**config.mk**
```make
export PLATFORM = ihp-sg13g2
export DESIGN_NAME = i2c_master_byte
export DESIGN_NICKNAME = d
export VERILOG_FILES = /design/src/rtl/i2c_master_byte.sv
export SDC_FILE = /design/constraint.sdc
export NUM_CORES = 1
export LEC_CHECK = 0
export BUFFER_PORTS_ARGS = -buffer_cell sg13g2_buf_2
export CAP_MARGIN = 20
export CORE_MARGIN = 30
export CORE_UTILIZATION = 45
export CTS_BUF_LIST = sg13g2_buf_2 sg13g2_buf_4 sg13g2_buf_8
export DETAILED_ROUTE_END_ITERATION = 8
export PLACE_DENSITY_LB_ADDON = 0.3
export SLEW_MARGIN = 20
export SYNTH_ARGS = -nofsm -noshare
export SYNTH_HDL_FRONTEND = slang
export SYNTH_SLANG_ARGS = --single-unit
```
**constraint.sdc**
```tcl
create_clock -name clk -period 3 [get_ports clk]
set_input_delay 0.15 -clock clk [delete_from_list [all_inputs] [get_ports clk]]
set_output_delay 0.15 -clock clk [all_outputs]
set_load 0.01 [all_outputs]
```
**src/rtl/i2c_master_byte.sv**
```systemverilog
// Single-master I2C byte controller: START, address + R/W, address ACK, one
// data byte, data ACK, STOP, one transaction per start/done handshake.
module i2c_master_byte #(
  parameter int CLK_DIV = 4
) (
  input  logic       clk,
  input  logic       rst_,
  input  logic       start,
  input  logic       rw,
  input  logic [6:0] addr,
  input  logic [7:0] wdata,
  input  logic       sda_in,
  output logic       busy,
  output logic       done,
  output logic       ack_err,
  output logic [7:0] rdata,
  output logic       scl_out,
  output logic       sda_out,
  output logic       sda_oe
);

  localparam int DIV_W = (CLK_DIV > 1) ? $clog2(CLK_DIV) : 1;
  localparam logic [DIV_W-1:0] DIV_LAST = DIV_W'(CLK_DIV - 1);

  typedef enum logic [2:0] {
    IDLE, START, ADDR, ADDR_ACK, DATA, DATA_ACK, STOP
  } state_t;

  state_t           state, state_nxt;
  logic [DIV_W-1:0] div_cnt;
  logic [1:0]       quarter;
  logic [2:0]       bit_cnt;
  logic             armed;
  logic [6:0]       addr_q;
  logic             rw_q;
  logic [7:0]       wdata_q;
  logic             sda_sample;
  logic [7:0]       addr_byte;
  logic             quarter_end, slot_end, sample_now, accept;

  assign quarter_end = (div_cnt == DIV_LAST);
  assign slot_end    = quarter_end && (quarter == 2'd3);
  assign sample_now  = quarter_end && (quarter == 2'd2);
  // armed blocks a start that coincides with the first edge after reset release
  assign accept      = (state == IDLE) && start && armed;
  assign busy        = (state != IDLE);
  assign addr_byte   = {addr_q, rw_q};

  // NOTE: sequential state uses non-blocking assignments so every flop samples
  // pre-edge values regardless of process evaluation order.
  always_ff @(posedge clk or negedge rst_) begin
    if (!rst_) state <= IDLE;
    else       state <= state_nxt;
  end

  always_comb begin
    state_nxt = state;
    unique case (state)
      IDLE:     if (accept) state_nxt = START;
      START:    if (slot_end) state_nxt = ADDR;
      ADDR:     if (slot_end && bit_cnt == 3'd7) state_nxt = ADDR_ACK;
      ADDR_ACK: if (slot_end) state_nxt = sda_sample ? STOP : DATA;
      DATA:     if (slot_end && bit_cnt == 3'd7) state_nxt = DATA_ACK;
      DATA_ACK: if (slot_end) state_nxt = STOP;
      STOP:     if (slot_end) state_nxt = IDLE;
      default:  state_nxt = IDLE;
    endcase
  end

  // Timebase runs only inside a transaction, so it is back at zero in IDLE.
  always_ff @(posedge clk or negedge rst_) begin
    if (!rst_) begin
      div_cnt <= '0;
      quarter <= 2'd0;
      bit_cnt <= 3'd0;
    end else if (state != IDLE) begin
      div_cnt <= quarter_end ? '0 : div_cnt + DIV_W'(1);
      if (quarter_end) quarter <= quarter + 2'd1;
      if (slot_end && (state == ADDR || state == DATA)) bit_cnt <= bit_cnt + 3'd1;
    end
  end

  // NOTE: the request latches are reset along with the control flops; they are
  // only a few bits wide and a defined value keeps the bus outputs X-free.
  always_ff @(posedge clk or negedge rst_) begin
    if (!rst_) begin
      armed      <= 1'b0;
      addr_q     <= 7'h00;
      rw_q       <= 1'b0;
      wdata_q    <= 8'h00;
      sda_sample <= 1'b1;
      rdata      <= 8'h00;
      ack_err    <= 1'b0;
      done       <= 1'b0;
    end else begin
      armed <= 1'b1;
      done  <= (state == STOP) && slot_end;
      if (accept) begin
        addr_q  <= addr;
        rw_q    <= rw;
        wdata_q <= wdata;
        ack_err <= 1'b0;
      end
      if (sample_now) begin
        sda_sample <= sda_in;
        if (state == DATA && rw_q) rdata <= {rdata[6:0], sda_in};
      end
      if (slot_end && sda_sample &&
          (state == ADDR_ACK || (state == DATA_ACK && !rw_q)))
        ack_err <= 1'b1;
    end
  end

  // NOTE: defaults first so every path assigns every output and no latch forms.
  always_comb begin
    scl_out = 1'b1;
    sda_out = 1'b1;
    sda_oe  = 1'b0;
    unique case (state)
      START: begin
        sda_oe  = 1'b1;
        sda_out = ~quarter[1];
      end
      ADDR: begin
        scl_out = quarter[1];
        sda_oe  = 1'b1;
        sda_out = addr_byte[~bit_cnt];
      end
      ADDR_ACK: scl_out = quarter[1];
      DATA: begin
        scl_out = quarter[1];
        sda_oe  = ~rw_q;
        sda_out = rw_q | wdata_q[~bit_cnt];
      end
      DATA_ACK: begin
        // a read ends with the master NACKing the byte
        scl_out = quarter[1];
        sda_oe  = rw_q;
      end
      STOP: begin
        scl_out = quarter[1];
        sda_oe  = (quarter != 2'd3);
        sda_out = (quarter == 2'd3);
      end
      default: ;
    endcase
  end

endmodule

```
==> results of run 1 <==
-- state kept, by name, indices dropped and copies added, names as in the netlist, 2 cells and up --
signal	flops
bit_cnt	3
state	3
addr_q	7
quarter	2
wdata_q	8
div_cnt	2
rdata	8
-- final cells by class --
cell class | count | area share, %
sequential | 38 | 49.9
multi-input combinational | 99 | 34.8
timing repair buffer | 46 | 10.6
clock buffer | 9 | 3.50
inverter | 5 | 0.730
clock inverter | 2 | 0.292
tie | 1 | 0.195
-- worst max-delay path, delay by kind of cell, from the launching register on --
kind                   cells  cell delay (ns)
DFF                        1             0.26
and+or+nand+nor            4             0.45
buffers and inverters      3             0.44
-- where the power goes --
part / internal (W) / switching [W] / total [W]
Sequential: 0.000677 / 0.000000773 / 0.000678
Combinational: 0.00000822 / 0.00000979 / 0.0000180
Clock: 0.000112 / 0.000109 / 0.000221
-- routing by layer --
metal,GRT usage [%],part of all wire [%],vias up
Metal5,0,0,-
Metal4,0,1.8,0
Metal3,6.67,50,27
Metal2,8.87,49,557
Metal1,-,-,660
-- cells in the mapped netlist --
cell type / n / area (µm²)
o21ai_1: 6 / 54.4
mux2_1: 27 / 490
and2_1: 2 / 18.1
nor2b_1: 2 / 18.1
mux4_1: 3 / 114
nor3_1: 4 / 36.3
a21oi_1: 2 / 18.1
xnor2_1: 6 / 87.1
buf_1: 5 / 36.3
nand3_1: 4 / 36.3
nand4_1: 5 / 54.4
nand3b_1: 1 / 12.7
a221oi_1: 2 / 29.0
or2_1: 1 / 9.07
inv_1: 5 / 27.2
a21o_1: 4 / 50.8
nand2b_1: 6 / 54.4
nor2_1: 6 / 43.5
nand2_1: 13 / 94.3
nor4_2: 1 / 21.8
buf_8: 2 / 47.2
buf_2: 1 / 9.07
xor2_1: 2 / 29.0
tiehi: 1 / 7.26
and3_1: 1 / 12.7
and4_1: 1 / 14.5
dfrbpq_1: 38 / 1860
-- worst paths after layout --
check                             end
max                           sda_out
min                        sda_sample
max reg2reg                 addr_q[4]
min reg2reg                   ack_err
max in group asynchronous        rw_q
min in group asynchronous   addr_q[1]
-- stage by stage --
stage               cell area (µm²)  power [W]  hold slack (ns)
floorplan                      3290   0.000687            0.222
global placement               3590   0.000703            0.295
detailed placement             3590   0.000704            0.297
CTS                            3730   0.000924           0.0644
global route                   3730   0.000943           0.0534
finish                         3730   0.000917           0.0712
-- cells by family (layout without fill, tap and decap cells) --
group	after synthesis	count (layout)	synth area share, %
multiplexers	30	30	18.4
buffers and inverters	13	62	3.64
AND/OR/NAND/NOR	47	47	13.0
flip-flops	38	38	56.6
AO/OA/AOI/OAI	14	14	4.64
XOR/XNOR	8	8	3.53
other	1	1	0.221
==> flow_metrics.env, run 1 <==
export IMPL_design_die_area_um2=21200
export IMPL_worstRegToRegCells=4
export IMPL_cpMostUsedCell="buf_1"
export IMPL_final_layout_size_suffix_gt1_share_pct=21.5
export IMPL_most_common_layout_cells="dfrbpq_1 (38), buf_2 (33), mux2_1 (27)"
export IMPL_post_drt_via_cell_ratio=6.22
export IMPL_synth_area_per_cell_um2=21.8
export IMPL_seqCellArea_um2=1860
export IMPL_clock_tree_buffer_depth=2
export IMPL_cts_hold_buffers_added=0
export IMPL_worstReg2RegStart="state[2]"
export IMPL_period_needed_ns=1.52
export IMPL_dp_slack_ns=1.56
export IMPL_drt_initial_drc_count=40
export IMPL_antenna_cells_inserted=0
export IMPL_grt_pass1_vias=1350
export IMPL_final_common_cell="dfrbpq_1"
export IMPL_multi_input_comb_area_um2=1300
export IMPL_routed_wl_um=5680
export IMPL_floorplan_initialDensity_pct=46.5
export IMPL_final_hold_violation_count=0
export IMPL_worstSetupStartpoint="state[1]"
export IMPL_h_tree_depth=3
export IMPL_power_density_nw_per_um2=246
export IMPL_hpwl_um=4520
export IMPL_start_kind="flip-flop"
export IMPL_tritoncts="done"
export IMPL_tightestPinTransition_ns=0.464
export IMPL_clkTransAtPathRegs_ns=0.04
export IMPL_yosysWarnings=1
export IMPL_pins_over_their_fanout_limit=0
export IMPL_core_area_um2=7070
export IMPL_metal2_routed_wirelength_after_detailed_routing_um=2760
export IMPL_yosysSeqAreaShare_pct=56.6
export IMPL_slew_headroom_pct=81.5
export IMPL_hold_path_startpoint="sda_in"
export IMPL_die_width_um=145
export IMPL_n_tap_cell=0
export IMPL_cap_viol_max_count=0
export IMPL_synth_distinct_cells=27
export IMPL_cts_made_buffers=9
export IMPL_cts_resizes=0
export IMPL_status="finished, final reports clean"
export IMPL_avgRoutedWirePerCell_um=28.4
export IMPL_number_of_clock_sinks=38
export IMPL_hold_path_class="input port to flip-flop"
export IMPL_synth_fp_nets=171
export IMPL_pin_count=34
export IMPL_detail_route_drc_violations=0
export IMPL_drtAntennaViolNets=0
export IMPL_detailroute_wirelength_metal4_um=103
export IMPL_cpPeakStageDelay_ns=0.26
export IMPL_final_cells=200
export IMPL_metal3_wirelength_um=2820
export IMPL_grt_start_max_net_pins=9
export IMPL_area_growth_synth_to_final_pct=13.5
export IMPL_dp_cells=189
export IMPL_cellLeakagePower_nw=226
export IMPL_die_height_um=145
export IMPL_wire_length_of_the_first_global_routing_pass_um=8890
export IMPL_cpMaxStageDelayCell="dfrbpq_1"
export IMPL_timing_final_crit_share_pct=50.6
export IMPL_overflow=0
export IMPL_worst_clock_skew_ns=0.00367
export IMPL_cells_along_the_critical_path="buf_1 > buf_1 > nand2b_1 > nor2_1 > nand4_1 > nand3_1 > buf_2"
export IMPL_postCtsSetupRepairBufs=0
export IMPL_ys_seq_elements=38
export IMPL_grt_setup_unrepaired="false"
export IMPL_synth_cell_area_um2=3290
export IMPL_end_kind="output port"
export IMPL_post_route_util_pct=52.8
export IMPL_gp_congestion=0.522
export IMPL_arrival_worst_endpoint_ns=1.37
export IMPL_total_routing_usage_gr_pct=3.83
export IMPL_maxClockFrequency_ghz=0.659
export IMPL_clock_root_buffer="buf_4"
export IMPL_slew_violations=0
export IMPL_fin_ws_ns=1.48
export IMPL_reg2reg_slack_ns=1.57
export IMPL_via_count=1244
export IMPL_clk_latency_ns=0.22
export IMPL_nFillCells=394
export IMPL_floorplan_rows=22
export IMPL_layout_nets=220
export IMPL_drt_pass1_iterations=4
export IMPL_setup_tns_ns=0
export IMPL_peakVddDrop_v=0.00156
export IMPL_syn_inst=151
export IMPL_timing_worst_setup_path_type="flip-flop to output port"
export IMPL_worstHoldPathCells=2
export IMPL_setup_viol=0
export IMPL_path_max_fanout=8
export IMPL_timing_critical_path_required_ns=2.85
export IMPL_place_port_buffers=33
export IMPL_antenna_found_initial=0
Power figures use the tool's default switching activity.
==> inputs of run 2 (changes only) <==
Settings changed: ABC_AREA from default to 1.
Clock period 3 ns to 1.3 ns, I/O delays scaled along.
==> flow_metrics.env, run 2 <==
export IMPL_critical_path_top_delay_family="simple AND/OR/NAND/NOR gates"
export IMPL_worstRegToRegCells=5
export IMPL_hold_path_startpoint="wdata[1]"
export IMPL_area_growth_synth_to_final_pct=14.9
export IMPL_most_common_layout_cells="dfrbpq_1 (38), buf_2 (36), nand2_1 (29)"
export IMPL_pins_over_their_fanout_limit=0
export IMPL_synth_distinct_cells=24
export IMPL_grt_pass1_vias=1452
export IMPL_antenna_found_initial=0
export IMPL_start_kind="flip-flop"
export IMPL_routed_wl_um=5700
export IMPL_cpMaxStageDelayCell="dfrbpq_1"
export IMPL_cpPeakStageDelay_ns=0.26
export IMPL_drtAntennaViolNets=0
export IMPL_number_of_clock_sinks=38
export IMPL_setup_tns_ns=0
export IMPL_slew_headroom_pct=90.8
export IMPL_via_count=1377
export IMPL_path_max_fanout=7
export IMPL_critical_path_buf_inv_count=2
export IMPL_end_kind="output port"
export IMPL_clk_latency_ns=0.22
export IMPL_die_height_um=147
export IMPL_arrival_worst_endpoint_ns=1.12
export IMPL_cellLeakagePower_nw=225
export IMPL_cells_along_the_critical_path="inv_1 > nor3_2 > a21oi_1 > nor3_1 > nand3_1 > buf_2"
export IMPL_period_needed_ns=1.18
export IMPL_timing_worst_setup_path_type="flip-flop to output port"
export IMPL_top_flop_regs="rdata x8, wdata_q x8, addr_q x7"
export IMPL_tightestPinTransition_ns=0.231
export IMPL_gp_congestion=0.511
export IMPL_power_total_w=0.00398
export IMPL_pin_count=34
export IMPL_setup_viol=0
export IMPL_final_common_cell="dfrbpq_1"
export IMPL_wire_length_of_the_first_global_routing_pass_um=8940
export IMPL_slew_violations=0
export IMPL_netlist_top_cells_area="dfrbpq_1 (55%), mux2_1 (9.1%), nand2_1 (6.2%)"
export IMPL_hold_end="wdata_q[1]"
export IMPL_reg2reg_capture_point="wdata_q[3]"
export IMPL_ys_seq_elements=38
export IMPL_die_width_um=147
export IMPL_synth_main_ff_cell="dfrbpq_1"
export IMPL_worstReg2RegStart="state[0]"
export IMPL_fin_worst_hold_slack_ns=0.0267
export IMPL_hold_path_class="input port to flip-flop"
export IMPL_drt_pass1_iterations=4
export IMPL_postCtsSetupRepairBufs=0
export IMPL_synthDominantCellAreaShare_pct=54.7
export IMPL_cap_viol_max_count=0
export IMPL_status="finished, final reports clean"
export IMPL_worstHoldPathCells=2
export IMPL_core_area_um2=7190
export IMPL_synth_cell_area_um2=3400
export IMPL_peakVddDrop_v=0.0105
export IMPL_hpwl_um=4560
export IMPL_nFillCells=404
export IMPL_n_tap_cell=0
export IMPL_synth_area_leader_cell="dfrbpq_1"
export IMPL_reg2reg_slack_ns=0.18
export IMPL_overflow=0
export IMPL_avgRoutedWirePerCell_um=23.2
export IMPL_clkTransAtPathRegs_ns=0.04
export IMPL_floorplan_initialDensity_pct=47.3
export IMPL_yosysWarnings=1
export IMPL_netlist_top_cells_count="dfrbpq_1 (38), nand2_1 (29), inv_1 (19)"
export IMPL_antenna_cells_inserted=0
export IMPL_synth_fp_nets=210
export IMPL_syn_inst=190
export IMPL_maxClockFrequency_ghz=0.847
export IMPL_post_drt_via_cell_ratio=5.60
export IMPL_timing_final_crit_share_pct=90.9
export IMPL_clock_tree_buffer_depth=2
export IMPL_synth_area_per_cell_um2=17.9
export IMPL_h_tree_depth=3
export IMPL_yosysSeqAreaShare_pct=54.7
export IMPL_layout_nets=266
export IMPL_grt_start_max_net_pins=9
export IMPL_total_routing_usage_gr_pct=3.80
export IMPL_final_hold_violation_count=0
export IMPL_timing_critical_path_required_ns=1.24
export IMPL_worst_clock_skew_ns=0.00405
export IMPL_drt_initial_drc_count=49
export IMPL_place_port_buffers=33
export IMPL_final_layout_size_suffix_gt1_share_pct=24.0
export IMPL_floorplan_rows=22
export IMPL_grt_setup_unrepaired="false"
export IMPL_power_density_nw_per_um2=1020
export IMPL_cts_made_buffers=9
export IMPL_synth_most_common_cell="dfrbpq_1"
export IMPL_detail_route_drc_violations=0
export IMPL_design_die_area_um2=21600
export IMPL_tritoncts="done"
export IMPL_clock_root_buffer="buf_4"
export IMPL_post_route_util_pct=54.4
run 2: cell types whose count changed after synthesis, moves of 6 or more:
cell / previous run / this run
nand3_1: 4 / 17
a21oi_1: 2 / 12
inv_1: 5 / 19
mux2_1: 27 / 17
nand2_1: 13 / 29
nand2_2: 0 / 6
run 2: power breakdown:
part | internal (W) | total (W) | switching (W)
combinational | 0.000515 | 0.00110 | 0.000589
clock | 0.000258 | 0.000510 | 0.000252
sequential | 0.00217 | 0.00237 | 0.000197
total | 0.00294 | 0.00398 | 0.00104
run 2: worst max path at each step:
stage / from / endpoint / slack (ns) / cells after the start
floorplan: state[0] / addr_q[0] / 0.33 / 6
finish: state[0] / sda_out / 0.12 / 6
detailed placement: state[0] / wdata_q[3] / 0.18 / 5
CTS: state[0] / sda_out / 0.03 / 6
global route: state[2] / scl_out / 0.01 / 7
global placement: state[0] / wdata_q[3] / 0.24 / 5
run 2: final cells by class:
class	count	area [µm²]	share of cell area [%]
Timing Repair Buffer	50	483	12.3
Clock inverter	2	10.9	0.279
Sequential cell	38	1860	47.6
Multi-Input combinational cell	126	1300	33.4
Inverter	20	111	2.83
Tie cell	1	7.26	0.186
Clock buffer	9	131	3.34
run 2: repair_timing:
action | 4_1_cts | 5_1_grt
hold endpoints to repair | 4 | 2
setup endpoints to repair | 0 | 1
hold buffers | 4 | 2
gates resized for setup | 0 | 1
run 2: logic make-up (layout without fill, tap and decap cells):
logic type             count (synthesis)  count (layout)  share of synthesized area, %
XOR/XNOR                               5               5                          2.13
AND/OR/NAND/NOR                       79              79                          19.8
multiplexers                          18              18                          9.65
flip-flops                            38              38                          54.7
AO/OA/AOI/OAI                         24              24                          6.51
other                                  1               1                         0.213
buffers and inverters                 25              81                          6.93
run 2: stage by stage:
stage          cells  instance area, µm²  worst slack (ns)
6_report         246                3910             0.119
5_1_grt          246                3910           0.00994
4_1_cts          244                3870            0.0334
3_5_place_dp     229                3660             0.183
3_3_place_gp     229                3660             0.242
2_1_floorplan    190                3400             0.329
run 2: layer usage:
metal | share of wire [%] | track usage [%] | routed length, µm | vias to the layer above
Metal1 | - | - | - | 764
Metal2 | 52 | 9.11 | 2990 | 602
Metal3 | 47 | 6.38 | 2660 | 11
Metal4 | 0.84 | 0 | 48 | 0
Metal5 | 0 | 0 | 0 | -
==> inputs of run 3 (changes only) <==
Settings changed: ABC_AREA 1 to default.
==> flow_metrics.env, run 3 (synthesis results as in run 1) <==
export IMPL_clock_tree_buffer_depth=2
export IMPL_routed_wl_um=5980
export IMPL_clkTransAtPathRegs_ns=0.04
export IMPL_gp_congestion=0.536
export IMPL_slew_headroom_pct=88.4
export IMPL_peakVddDrop_v=0.00230
export IMPL_drt_initial_drc_count=79
export IMPL_drtAntennaViolNets=0
export IMPL_setup_viol=0
export IMPL_place_port_buffers=33
export IMPL_worstReg2RegStart="div_cnt[0]"
export IMPL_end_kind="output port"
export IMPL_grt_setup_unrepaired="false"
export IMPL_area_growth_synth_to_final_pct=15.5
export IMPL_drt_pass1_iterations=4
export IMPL_grt_pass1_vias=1316
export IMPL_critPathCapture="scl_out"
export IMPL_status="finished, final reports clean"
export IMPL_worstRegToRegCells=5
export IMPL_start_kind="flip-flop"
export IMPL_number_of_clock_sinks=38
export IMPL_nFillCells=397
export IMPL_via_count=1256
export IMPL_floorplan_initialDensity_pct=46.5
export IMPL_top_flop_regs="rdata x8, wdata_q x8, addr_q x7"
export IMPL_pins_over_their_fanout_limit=0
export IMPL_period_needed_ns=1.21
export IMPL_avgRoutedWirePerCell_um=29.2
export IMPL_cap_viol_max_count=0
export IMPL_antenna_cells_inserted=0
export IMPL_floorplan_rows=22
export IMPL_total_routing_usage_gr_pct=4.02
export IMPL_postCtsSetupRepairBufs=0
export IMPL_post_drt_via_cell_ratio=6.13
export IMPL_multi_input_comb_area_um2=1300
export IMPL_wire_length_of_the_first_global_routing_pass_um=9180
export IMPL_worst_clock_skew_ns=0.00350
export IMPL_tritoncts="done"
export IMPL_pin_count=34
export IMPL_grt_start_max_net_pins=9
export IMPL_timing_worst_setup_path_type="flip-flop to output port"
export IMPL_hpwl_um=4840
export IMPL_die_width_um=145
export IMPL_cts_made_buffers=9
export IMPL_n_tap_cell=0
export IMPL_die_height_um=145
export IMPL_antenna_found_initial=0
export IMPL_final_layout_size_suffix_gt1_share_pct=24.4
export IMPL_layout_nets=225
export IMPL_cells_along_the_critical_path="buf_1 > buf_1 > nand2_1 > nand2_1 > a21o_1 > buf_2"
export IMPL_overflow=0
export IMPL_cpPeakStageDelay_ns=0.26
export IMPL_core_area_um2=7070
export IMPL_setup_tns_ns=0
export IMPL_power_total_w=0.00213
export IMPL_hold_path_class="input port to flip-flop"
export IMPL_detail_route_drc_violations=0
export IMPL_clock_root_buffer="buf_4"
export IMPL_reg2reg_slack_ns=0.17
export IMPL_most_common_layout_cells="dfrbpq_1 (35), buf_2 (35), mux2_1 (27)"
export IMPL_cpMaxStageDelayCell="dfrbpq_1"
export IMPL_h_tree_depth=3
export IMPL_path_max_fanout=7
export IMPL_power_density_nw_per_um2=560
export IMPL_seqCellArea_um2=1870
export IMPL_final_hold_violation_count=0
export IMPL_clk_latency_ns=0.22
export IMPL_tightestPinTransition_ns=0.291
export IMPL_arrival_worst_endpoint_ns=1.15
export IMPL_timing_final_crit_share_pct=93.4
export IMPL_reg2reg_capture_point="rdata[6]"
export IMPL_worstSetupStartpoint="state[0]"
export IMPL_cellLeakagePower_nw=222
export IMPL_timing_critical_path_required_ns=1.24
export IMPL_slew_violations=0
export IMPL_maxClockFrequency_ghz=0.823
export IMPL_design_die_area_um2=21200
run 3: cell count changes in the layout (fill, tap and decap cells not counted), moves of 4 or more:
cell and delta:
dlygate4sd3_1 -5, nand2_2 -6, nand2_1 -16, inv_1 -14
buf_1 +6, mux2_1 +10, nor2_2 -4, o21ai_1 -5
nand4_1 +5, nand3_1 -13, a21oi_1 -10
run 3: routing by layer:
metal	routed length [µm]	GRT usage (%)
Metal2	2950	9.71
Metal3	2860	6.70
Metal4	179	0
Metal5	0	0
run 3: area by class of cell:
cell class	count	area share (%)
Clock buffer	9	3.44
Clock inverter	2	0.287
Inverter	5	0.717
Multi-Input combinational cell	99	34.4
Sequential cell	38	49.2
Tie cell	1	0.191
Timing Repair Buffer	51	11.8
run 3: what timing repair did:
item,CTS,global route
endpoints found under the hold margin,1,0
hold buffers,1,0
setup endpoints to repair,1,1
resized for setup,3,4
run 3: stage by stage:
stage	std cells	hold WS [ns]	util (%)	setup WS (ns)	instance area, µm²
final	205	0.0262	53.7	0.0854	3800
after global routing	205	0.0109	53.7	0.00341	3800
after CTS	205	0.0186	53.5	0.00836	3780
after detailed placement	193	0.214	51.2	0.160	3620
after global placement	193	0.218	51.2	0.198	3620
after floorplan	151	0.137	-	0.253	3290
run 3: worst min-delay path by stage:
stage | from | to | slack (ns) | cells after the start
after floorplan | sda_in | sda_sample | 0.14 | 1
after detailed placement | sda_in | sda_sample | 0.21 | 2
after global placement | sda_in | sda_sample | 0.22 | 2
final | addr[6] | addr_q[6] | 0.03 | 2
after CTS | addr[5] | addr_q[5] | 0.02 | 2
after global routing | wdata[3] | wdata_q[3] | 0.01 | 2
run 3: worst max-delay path, delay by kind of cell (launching register included):
family          cells  cell delay, ns
compound gates      1            0.11
flops               1            0.26
buf+inv             3            0.38
simple gates        2            0.18
run 3: report_power, final:
| part | switching (W) | internal, W | total (W) |
|---|---|---|---|
| Combinational | 0.0000225 | 0.0000206 | 0.0000431 |
| Clock | 0.000259 | 0.000258 | 0.000517 |
| Sequential | 0.00000173 | 0.00156 | 0.00156 |
| Total | 0.000284 | 0.00184 | 0.00213 |
